**config.mk**
```make
export PLATFORM = asap7
export DESIGN_NAME = serial_pattern_gen
export DESIGN_NICKNAME = d
export VERILOG_FILES = /design/src/rtl/serial_pattern_gen.sv
export SDC_FILE = /design/constraint.sdc
export NUM_CORES = 1
export LEC_CHECK = 0
export BUFFER_PORTS_ARGS = -buffer_cell BUFx2_ASAP7_75t_R
export CORE_UTILIZATION = 50
export CORNER = BC
export CTS_CLUSTER_SIZE = 16
export DETAILED_ROUTE_END_ITERATION = 8
export HOLD_SLACK_MARGIN = 2.0
export PLACE_DENSITY = 0.73
export RECOVER_POWER = 50
export SYNTH_ARGS = -nofsm -noshare
export SYNTH_HDL_FRONTEND = slang
export SYNTH_SLANG_ARGS = --single-unit
```
**constraint.sdc**
```tcl
# times in ps, capacitances in fF
create_clock -name clk -period 550 [get_ports clk]
set_input_delay 110 -clock clk [delete_from_list [all_inputs] [get_ports clk]]
set_output_delay 110 -clock clk [all_outputs]
set_load 2 [all_outputs]
```
**src/rtl/serial_pattern_gen.sv**
```systemverilog
// Serial pattern transmitter: shifts a loaded word out MSB-first with start/busy/done
// handshake and keeps a golden count of overlapping "00" pairs on the serial line.
module serial_pattern_gen #(
    parameter int unsigned WIDTH = 64,
    parameter int unsigned LEN_W = 7,
    parameter int unsigned CNT_W = 8
) (
    input  logic             clk,
    input  logic             resetn,
    input  logic             start,
    input  logic             stop,
    input  logic             rpt,
    input  logic [WIDTH-1:0] data,
    input  logic [LEN_W-1:0] len,
    output logic             out,
    output logic             valid,
    output logic             busy,
    output logic             done,
    output logic [CNT_W-1:0] exp_cnt
);

    typedef enum logic [1:0] {StIdle, StShift, StDone} state_e;

    localparam logic [LEN_W-1:0] WidthL = LEN_W'(WIDTH);

    state_e             state_q, state_d;
    logic [WIDTH-1:0]   shift_q, shift_d;
    logic [WIDTH-1:0]   copy_q, copy_d;
    logic [LEN_W-1:0]   bit_cnt_q, bit_cnt_d;
    logic [LEN_W-1:0]   len_q, len_d;
    logic               rpt_q, rpt_d;
    logic               out_q, out_d;
    logic               valid_q, valid_d;
    logic               done_q, done_d;
    logic [CNT_W-1:0]   exp_cnt_q, exp_cnt_d;

    logic               drive_bit;
    logic               new_bit;

    always_comb begin
        state_d   = state_q;
        shift_d   = shift_q;
        copy_d    = copy_q;
        bit_cnt_d = bit_cnt_q;
        len_d     = len_q;
        rpt_d     = rpt_q;
        out_d     = out_q;
        valid_d   = valid_q;
        done_d    = 1'b0;
        exp_cnt_d = exp_cnt_q;
        drive_bit = 1'b0;
        new_bit   = 1'b0;

        unique case (state_q)
            StIdle: begin
                if (start && !stop) begin
                    shift_d   = data << 1;
                    copy_d    = data;
                    len_d     = (len == '0 || len > WidthL) ? WidthL : len;
                    rpt_d     = rpt;
                    out_d     = data[WIDTH-1];
                    valid_d   = 1'b1;
                    bit_cnt_d = LEN_W'(1);
                    exp_cnt_d = '0;
                    state_d   = StShift;
                end
            end
            StShift: begin
                if (stop) begin
                    state_d = StIdle;
                    out_d   = 1'b0;
                    valid_d = 1'b0;
                end else if (bit_cnt_q == len_q) begin
                    if (rpt_q) begin
                        // Reload on the same edge so the repeated stream has no gap.
                        drive_bit = 1'b1;
                        new_bit   = copy_q[WIDTH-1];
                        shift_d   = copy_q << 1;
                        bit_cnt_d = LEN_W'(1);
                    end else begin
                        state_d = StDone;
                        out_d   = 1'b0;
                        valid_d = 1'b0;
                        done_d  = 1'b1;
                    end
                end else begin
                    drive_bit = 1'b1;
                    new_bit   = shift_q[WIDTH-1];
                    shift_d   = shift_q << 1;
                    bit_cnt_d = bit_cnt_q + LEN_W'(1);
                end
            end
            StDone: begin
                state_d = StIdle;
            end
            default: begin
                state_d = StIdle;
            end
        endcase

        if (drive_bit) begin
            out_d = new_bit;
            if (!out_q && valid_q && !new_bit && exp_cnt_q != '1) begin
                exp_cnt_d = exp_cnt_q + CNT_W'(1);
            end
        end
    end

    always_ff @(posedge clk or negedge resetn) begin
        if (!resetn) begin
            state_q   <= StIdle;
            shift_q   <= '0;
            copy_q    <= '0;
            bit_cnt_q <= '0;
            len_q     <= '0;
            rpt_q     <= 1'b0;
            out_q     <= 1'b0;
            valid_q   <= 1'b0;
            done_q    <= 1'b0;
            exp_cnt_q <= '0;
        end else begin
            state_q   <= state_d;
            shift_q   <= shift_d;
            copy_q    <= copy_d;
            bit_cnt_q <= bit_cnt_d;
            len_q     <= len_d;
            rpt_q     <= rpt_d;
            out_q     <= out_d;
            valid_q   <= valid_d;
            done_q    <= done_d;
            exp_cnt_q <= exp_cnt_d;
        end
    end

    assign out     = out_q;
    assign valid   = valid_q;
    assign busy    = (state_q != StIdle);
    assign done    = done_q;
    assign exp_cnt = exp_cnt_q;

endmodule
```
Word level (Yosys, flattened, before mapping):

Index checks and enable logic that the tools add are counted.

* flip-flop bits (word level): 156
* input port bits: 76

* $add $sub $neg: 2
* multiplexer cells: 40
* equality and inequality tests: 11
* magnitude comparators: 1
* reductions and logical operators: 18

Operators with widths (count)
* two-way mux 64 bit: 4
* case mux 64 bit (2 select lines): 1
* two-way mux 7 bit: 5
* two-way mux 8 bit: 4
* two-way mux 1 bit: 18
* case mux 7 bit (2 select lines): 1
* != test 3 bit (second input constant): 4
* AND reduction 4 bit: 3
* adder 8 x 1 -> 8 bit (second input constant): 1
* two-way mux 2 bit: 4
* != test 4 bit (second input constant): 2
* != test 8 bit (second input constant): 1
* adder 7 x 1 -> 7 bit (second input constant): 1
* == test 7 bit: 1
* greater-than comparator 7 bit (second input constant): 1
* logical NOT 7 bit: 1
* logical AND 1 bit: 4
* != test 2 bit (second input constant): 2
* case mux 1 bit (2 select lines): 2
* case mux 2 bit (2 select lines): 1
* nonzero test 2 bit: 2
* logical NOT 1 bit: 3
* AND reduction 3 bit: 1
* nonzero test 3 bit: 1
* 4 further kinds: 4

Logic depth before layout (Yosys ltp):

Gate-level depths: netlist of run 1.

* depth in word-level cells: 9
* gate-level depth with buffers: 9
* mapped depth without buffers: 7

Worst setup path before layout of run 1:

No wires, ideal clock.

* path type: in2reg
* start: input stop
* end: register copy_q[0]
* setup time: 14.8 ps
* path slack: 300.3 ps
* buffers on the path: 3
* stages on the path: 7
* arrival: 234.9 ps
* cells stage by stage: INVx1 > AND2x2 > AND3x1 > BUFx2 > BUFx2 > BUFx2 > AO21x1

* longest elaborated chain between the ends: 3

RTL lines
* start: declaration: line 11 `input logic stop,`
* logical NOT 1 bit: line 56 `if (start && !stop) begin`
* logical AND 1 bit: line 56
* AND reduction 2 bit (no line)
* end signal: assignment: line 124 `copy_q <= copy_d;`
* end: declaration: line 28 `logic [WIDTH-1:0] copy_q, copy_d;`

No other way between the ends.
A chain may end at the register's enable or synchronous reset.

Final worst setup path of run 1:

* start: input stop
* end: register copy_q[27]

The elaborated chain is that of the path after synthesis.

==> results of run 1 <==
## state kept, by name (all words and copies together), names as in the netlist
signal	count
valid	1
bit_cnt_q	7
state_q	2
rpt_q	1
len_q	7
exp_cnt	8
out	1
copy_q	64
done	1
shift_q	63
## routing by layer
metal,share of wire [%],up-vias
M7,0,-
M6,0,0
M5,3.0,0
M4,8.8,74
M3,50,385
M2,38,4549
M1,-,3029
## layout make-up
cell class              instances  area [µm²]
fillers                      1228       96.34
flip-flops and latches        155       58.76
multi-input cells             551       53.10
repair buffers                 92       6.882
tie cells                     155       6.780
clock buffers                  19       3.835
well taps                     112       3.266
clock inverters                13       1.662
inverters                      28       1.254
## power by group through the flow
stage | logic, W | clock network (W) | registers, W
final | 0.000377 | 0.000398 | 0.000633
after global routing | 0.000397 | 0.000415 | 0.000641
after CTS | 0.000374 | 0.000403 | 0.000633
after detailed placement | 0.000373 | 0 | 0.000640
after global placement | 0.000369 | 0 | 0.000640
after floorplan | 0.000334 | 0 | 0.000627
## cells by family after synthesis
| family | share of synthesized area (%) |
|---|---|
| buffers and inverters | 5.608 |
| other | 0.03690 |
| AOI/OAI and AO/OA | 15.56 |
| DFF | 49.56 |
| and+or+nand+nor | 28.14 |
| xor gates and xnor gates | 1.095 |
## worst max-delay path: stages
cell    delay, ps
BUFx2          13
INVx1          10
AND2x2         17
AND3x2        169
BUFx3          53
NOR2x1         11
AO21x1         17
## metrics by stage
stage	cell area, µm²	setup slack [ps]	utilization [%]
after floorplan	125.3	300.3	-
after global placement	130.3	149.0	56.19
after detailed placement	130.3	148.4	56.19
after CTS	135.8	181.0	58.56
after global routing	135.5	158.8	58.45
final	135.5	167.6	58.45
## worst max path at each step
stage / cells after the start / from / to
floorplan: 7 / stop / copy_q[0]
global placement: 7 / start / shift_q[5]
detailed placement: 7 / start / shift_q[52]
CTS: 7 / bit_cnt_q[1] / shift_q[62]
global route: 7 / bit_cnt_q[1] / shift_q[59]
finish: 7 / stop / copy_q[27]
## cell usage after synthesis (4+ instances only)
cell and instances:
XNOR2x2 7, OR2x2 5, OR3x1 130, INVx1 27
OA21x2 8, AOI21x1 71, AND3x1 10, NOR2x1 66
BUFx3 14, BUFx6f 4, DFFASRHQNx1 155, AND2x2 6
OAI21x1 8, NAND2x1 73, BUFx2 46, AND4x1 66
AO21x1 77, AO21x2 7
==> flow_summary.ini, run 1 <==
[status]
status = finished with violations
violations = max-capacitance violations, max-slew violations

[clock_network]
cts-buffers-inserted = 17
clock_latency_ps = 63
cts_resized = 0
cts_buffer_depth = 2
clk_pin_slew_ps = 14
postCtsSetupBuffers = 0
clock_sinks = 155
cts_root_buf = BUFx4
cts_tree = built
ctsHoldBuffers = 0
cts_max_level = 4

[drt]
drt_wl_total_um = 2158
num_vias = 8037
wl_m4_um = 190
vias_per_cell = 7.144
drtIter0Drc = 203
m2_length_um = 823
route.m3.wl_um = 1079
routedWlPerCell_um = 1.918
drtAntennaViolNets = 0
drc = 0
first_pass_iters = 5

[min_path]
hp-class = reg -> reg
hp-start = shift_q[12]
whs_endpoint = shift_q[12]
holdPathStages = 1

[pwr]
power_frac_seq_pct = 44.9
intPower_w = 0.0009291
total_power_w = 0.001409
swShare_pct = 34.05
comb_power_share_pct = 26.8
net-switching-power_w = 0.0004798
p_leak_nw = 64.91
ir_drop_v = 0.004137
power.density_nw_per_um2 = 10400
clkPwrFrac_pct = 28.3

[die]
die-height_um = 17.40
die_area_um2 = 302.7
row_count = 56
start_util_pct = 51.13
dieWidth_um = 17.40
coreArea_um2 = 231.9
boundaryPins = 88

[worst_setup_path]
worstPathArrival_ps = 436
reg2reg_slack_ps = 169
reg2reg_from = bit_cnt_q[1]
crit_fanout = 125
path_class = in -> reg
crit_path_end_kind = register
r2r-end = shift_q[61]
cp.required_ps = 603
reg2regPathDepth = 7
cp-start-kind = input port

[timing]
slew_violations = 155
hold_slack_ps = 38.46
period_needed_ps = 382.4
setup_viol = 0
max_slew_margin_pct = -32.44
hold_viol = 0
max_freq_mhz = 2615
rsz0062_at_grt = false
finalSetupTns_ps = 0
skew_ps = 5.070
post-route-period-util_pct = 69.53
worstMarginPinSlew_ps = 423.8

[global_route]
grtUsagem2_pct = 21.16
use_m4_pct = 2.465
grt_use_m3_pct = 17.75
gr-max-usage-layer = M2
overflow = 0
grt_usage_pct = 8.860
grt_pass1_wl_um = 3569
grt_max_degree = 126
grt_pass1_vias = 7418

[place]
hpwl_um = 1310
gp_congestion = 0.5279
dp_cells = 1093
portBuffers = 87

[cells_and_area]
final_cell_mix = DFFASRHQNx1 (155), TIEHIx1 (155), OR3x1 (131), BUFx2 (88), AO21x1 (78)
num_antenna_cells = 0
areaGrowthSynthToFinish_pct = 14.33
nNetsFinal = 1076
fin_cells = 1125
drive_above_1_share_pct = 16.39

[run]
max_cap_viol_count = 1

[logic_synthesis]
synth_ff_type = DFFASRHQNx1
syn-cell-area_um2 = 118.6
yosys_warnings = 1
yosysTopAreaCellShare_pct = 49.56
ys_seq_elements = 155
yosysUniqueCellTypes = 32
ys_seq_area_share_pct = 49.56
syn_inst = 801
yosysTopAreaCell = DFFASRHQNx1
synthTopCellsByArea = DFFASRHQNx1 (50%), OR3x1 (9.6%), AOI21x1 (7.0%), AO21x1 (5.7%), AND4x1 (5.7%)
synth.avg_cell_area_um2 = 0.1480
async_flop_share_pct = 100.0
(Power assumes the default switching activity.)
==> run 2, diff against run 1 <==
Settings changed: ABC_AREA from default to 1, PLACE_DENSITY 0.73 to 0.72.
Clock period 550 ps to 380 ps, I/O delays scaled along.
==> flow_summary.ini, run 2 <==
[timing]
setup_viol = 0
rsz0062_at_grt = false
skew_ps = 4.304
finalSetupTns_ps = 0
max_slew_margin_pct = 8.373
slew_violations = 0
max_freq_mhz = 3332
setup_ws_ps = 79.84
period_needed_ps = 300.2
post-route-period-util_pct = 78.99
worstMarginPinSlew_ps = 293.2
hold_viol = 0

[global_route]
grt_pass1_wl_um = 3913
grt_max_degree = 133
overflow = 0
grt_pass1_vias = 8380
grt_usage_pct = 8.610

[die]
coreArea_um2 = 265.9
die_area_um2 = 341.7
start_util_pct = 51.10
boundaryPins = 88
die-height_um = 18.49
dieWidth_um = 18.49
row_count = 60

[logic_synthesis]
synth.avg_cell_area_um2 = 0.1414
ys_seq_area_share_pct = 43.24
netlist_top_cells_count = DFFASRHQNx1 (155), AOI21x1 (130), OA21x2 (126)
ys_seq_elements = 155
syn-cell-area_um2 = 135.9
syn_inst = 961
yosysUniqueCellTypes = 27
yosysTopAreaCellShare_pct = 43.24
yosysTopAreaCell = DFFASRHQNx1
synth.most_common_cell = DFFASRHQNx1
async_flop_share_pct = 100.0
synthTopCellsByArea = DFFASRHQNx1 (43%), AOI21x1 (11%), OA21x2 (9.5%), NOR2x1 (7.8%), NAND2x1 (5.5%)
synth_ff_type = DFFASRHQNx1
yosys_warnings = 1

[drt]
vias_per_cell = 6.705
first_pass_iters = 4
m2_length_um = 924
drtAntennaViolNets = 0
drc = 0
num_vias = 8730
routedWlPerCell_um = 1.813
drtIter0Drc = 210
wl_m4_um = 183
drt_wl_total_um = 2361
route.m3.wl_um = 1174

[pwr]
power_frac_seq_pct = 37.3
p_leak_nw = 73.41
comb_power_share_pct = 39.2
power.density_nw_per_um2 = 15970
net-switching-power_w = 0.0009085
ir_drop_v = 0.005303
swShare_pct = 37.06
intPower_w = 0.001543
clkPwrFrac_pct = 23.4

[place]
portBuffers = 87
post-place-ws_ps = 94.74
dp_cells = 1270
hpwl_um = 1518
gp_congestion = 0.5329

[worst_setup_path]
path_class = reg -> reg
cp_slowest_cell = DFFASRHQNx1
cp-start-kind = register
crit_path_end_kind = register
cp.required_ps = 426
worst-path-buf-inv = 1
max_stage_delay_ps = 64
path_cells = XNOR2x1, NAND2x1, NOR2x2, NAND2x2, OAI21x1, NAND2x2, BUFx6f, NOR2x2, AOI21x1
worstPathArrival_ps = 346
critPathTopFamily = simple AND/OR/NAND/NOR gates
crit_fanout = 44

[clock_network]
cts_root_buf = BUFx4
clk_pin_slew_ps = 13
cts-buffers-inserted = 17
ctsHoldBuffers = 0
postCtsSetupBuffers = 0
cts_tree = built
cts_max_level = 4
clock_latency_ps = 62
clock_sinks = 155
cts_buffer_depth = 2
cts_resized = 0

[cells_and_area]
nNetsFinal = 1245
largest_reg_flops = 64
areaGrowthSynthToFinish_pct = 12.92
final_cell_mix = DFFASRHQNx1 (155), TIEHIx1 (155), AOI21x1 (130), OA21x2 (126), NOR2x1 (120)
num_antenna_cells = 0
fin_cells = 1302
drive_above_1_share_pct = 27.07
regMostFlops = copy_q

[min_path]
hp-class = in -> reg

[status]
status = completed

[run]
max_cap_viol_count = 0
run 2: changes by cell type after synthesis, sizes merged, moves of 8 or more:
| cell | delta |
|---|---|
| OR3 | -132 |
| OA21 | +118 |
| NOR2 | +87 |
| INV | +71 |
| AND4 | -67 |
| AOI21 | +59 |
| AO21 | -15 |
| NAND2 | +14 |
| NAND3 | +12 |
| XOR2 | +10 |
| OAI21 | +8 |
run 2: area by class of cell:
cell class	count	area, µm²
Fill cell	1463	112.5
Multi-Input combinational cell	639	66.86
Sequential cell	155	58.76
Timing Repair Buffer	102	7.946
Tie cell	155	6.780
Clock buffer	24	4.403
Inverter	99	4.330
Tap cell	120	3.499
Clock inverter	8	0.8748
run 2: stage by stage:
step	utilization [%]	total power, W	hold slack [ps]	cell area [µm²]
global placement	55.79	0.001877	38.09	148.4
finish	57.70	0.002451	25.39	153.5
detailed placement	55.79	0.001885	38.21	148.4
CTS	57.77	0.002460	23.34	153.6
floorplan	-	0.001800	36.93	142.6
global route	57.70	0.002534	20.50	153.5
run 2: cells by family after synthesis:
logic type             after synthesis  share of synthesized area (%)
AND/OR/NAND/NOR                    269                          19.44
other                                1                        0.03219
buffers and inverters              166                          7.574
flip-flops                         155                          43.24
XOR/XNOR                            19                          2.274
AO/OA/AOI/OAI                      351                          27.44
run 2: layer usage:
layer	up-vias	global-route usage [%]	part of all wire, %
M1	3365	-	-
M6	0	0	0
M7	-	0	0
M4	80	2.236	7.8
M5	0	2.403	3.3
M3	432	17.44	50
M2	4853	20.17	39
run 2: final timing paths:
| path | slack [ps] | end | cells past startpoint | startpoint |
|---|---|---|---|---|
| setup / recovery | 80 | shift_q[27] | 9 | bit_cnt_q[0] |
| hold / removal | 25 | len_q[4] | 2 | len[4] |
| setup reg to reg | 80 | shift_q[27] | 9 | bit_cnt_q[0] |
| hold reg to reg | 38 | shift_q[1] | 1 | shift_q[1] |
| max in group asynchronous | 207 | shift_q[34] | 2 | resetn |
| min in group asynchronous | 39 | exp_cnt[3] | 1 | resetn |
run 2: power by group through the flow:
stage	Sequential [W]	Combinational, W	Clock (W)
6_report	0.000915	0.000961	0.000575
5_1_grt	0.000925	0.00101	0.000602
4_1_cts	0.000916	0.000962	0.000582
3_5_place_dp	0.000927	0.000959	0
3_3_place_gp	0.000925	0.000952	0
2_1_floorplan	0.000907	0.000893	0
==> run 3, diff against run 2 <==
Clock period 380 ps to 310 ps, I/O delays scaled along.
==> flow_summary.ini, run 3 (synthesis gave the netlist of run 2 again) <==
[status]
status = completed

[clock_network]
clock_latency_ps = 63
cts_max_level = 4
ctsHoldBuffers = 0
cts-buffers-inserted = 17
cts_root_buf = BUFx4
postCtsSetupBuffers = 0
clock_sinks = 155
clk_pin_slew_ps = 14
cts_resized = 0
cts_tree = built
cts_buffer_depth = 2

[worst_setup_path]
crit_fanout = 14
path_cells = XNOR2x1, NAND2x1, NOR2x2, NAND2x2, OAI21x1, NAND2x2, BUFx6f, BUFx3, NOR2x1, AOI21x1
cp.required_ps = 356
max_stage_delay_ps = 61
cp-start-kind = register
cp_slowest_cell = DFFASRHQNx1
worst-path-buf-inv = 2
path_class = reg -> reg
crit_top_cell = NAND2x2
worstPathArrival_ps = 322
crit_path_end_kind = register
critPathTopFamily = simple AND/OR/NAND/NOR gates

[global_route]
grt_pass1_wl_um = 3961
grt_pass1_vias = 8387
grt_max_degree = 71
grt_usage_pct = 8.701
overflow = 0

[cells_and_area]
fin_area_um2 = 154.8
largest_reg_flops = 64
num_antenna_cells = 0
areaGrowthSynthToFinish_pct = 13.87
fin_util_pct = 58.19
regMostFlops = copy_q
final_cell_mix = DFFASRHQNx1 (155), TIEHIx1 (155), AOI21x1 (130), OA21x2 (126), NOR2x1 (120)
drive_above_1_share_pct = 28.05
fin_cells = 1318
nNetsFinal = 1262

[pwr]
p_leak_nw = 74.62
net-switching-power_w = 0.001123
power_frac_seq_pct = 37.3
intPower_w = 0.001877
ir_drop_v = 0.007502
power.density_nw_per_um2 = 19390
swShare_pct = 37.43
comb_power_share_pct = 39.7
clkPwrFrac_pct = 23.0

[timing]
slew_violations = 0
max_freq_mhz = 3628
max_slew_margin_pct = 51.40
hold_viol = 0
period_needed_ps = 275.6
finalSetupTns_ps = 0
rsz0062_at_grt = false
post-route-period-util_pct = 88.91
hold_slack_ps = 10.32
worstMarginPinSlew_ps = 155.5
setup_viol = 0
skew_ps = 5.233

[drt]
drt_wl_total_um = 2383
drtAntennaViolNets = 0
routedWlPerCell_um = 1.808
vias_per_cell = 6.737
num_vias = 8879
drtIter0Drc = 189
drc = 0
first_pass_iters = 4

[die]
row_count = 60
start_util_pct = 51.10
boundaryPins = 88
die_area_um2 = 341.7
die-height_um = 18.49
dieWidth_um = 18.49
coreArea_um2 = 265.9

[run]
max_cap_viol_count = 0

[place]
dp_cells = 1287
gp_congestion = 0.5248
placed_area_um2 = 150.1
portBuffers = 87
hpwl_um = 1606

[min_path]
hp-class = in -> reg
[run 3: changes by cell type in the layout (fill, tap and decap cells not counted), sizes merged]
cell / before / now
INV: 106 / 108
CKINVDC: 1 / 0
BUF: 126 / 141
[run 3: metrics by stage]
stage | worst slack [ps] | power, W
6_report | 34.37 | 0.003000
5_1_grt | 23.09 | 0.003102
4_1_cts | 36.12 | 0.003014
3_5_place_dp | 39.75 | 0.002329
3_3_place_gp | 43.35 | 0.002318
2_1_floorplan | 77.52 | 0.002206
[run 3: final timing paths]
| path | start | to | slack [ps] | cells after the start |
|---|---|---|---|---|
| min | len[3] | len_q[3] | 10 | 2 |
| min in group asynchronous | resetn | exp_cnt[3] | 24 | 1 |
| min reg2reg | shift_q[1] | shift_q[1] | 39 | 1 |
| max | bit_cnt_q[4] | shift_q[7] | 34 | 10 |
| max in group asynchronous | resetn | shift_q[33] | 158 | 2 |
| max reg2reg | bit_cnt_q[4] | shift_q[7] | 34 | 10 |
[run 3: worst reg2reg max path: cells and delay by family, from the launching register on]
kind / cells / stage delay, ps
flip-flops: 1 / 61
XOR/XNOR: 1 / 24
buffers and inverters: 2 / 53
AO/OA/AOI/OAI: 2 / 33
AND/OR/NAND/NOR: 5 / 88
[run 3: final cells by class]
type	instances	area [µm²]
fillers	1464	111.2
multi-input cells	639	66.86
flip-flops and latches	155	58.76
repair buffers	119	9.608
tie cells	155	6.780
inverters	99	4.330
clock buffers	22	4.155
well taps	120	3.499
clock inverters	9	0.7582
[run 3: power groups by stage]
stage	sequential [W]	clock, W	combinational, W
finish	0.00112	0.000691	0.00119
global route	0.00113	0.000718	0.00125
CTS	0.00112	0.000695	0.00120
detailed placement	0.00113	0	0.00120
global placement	0.00113	0	0.00119
floorplan	0.00111	0	0.00109
[run 3: routing by layer]
metal	global-route usage [%]	part of all wire (%)	routed length [µm]	vias to the layer above
M1	-	-	-	3399
M2	20.31	39	921	5029
M3	18.01	51	1216	379
M4	2.133	7.5	178	72
M5	2.132	2.8	67	0
M6	0	0	0	0
M7	0	0	0	-
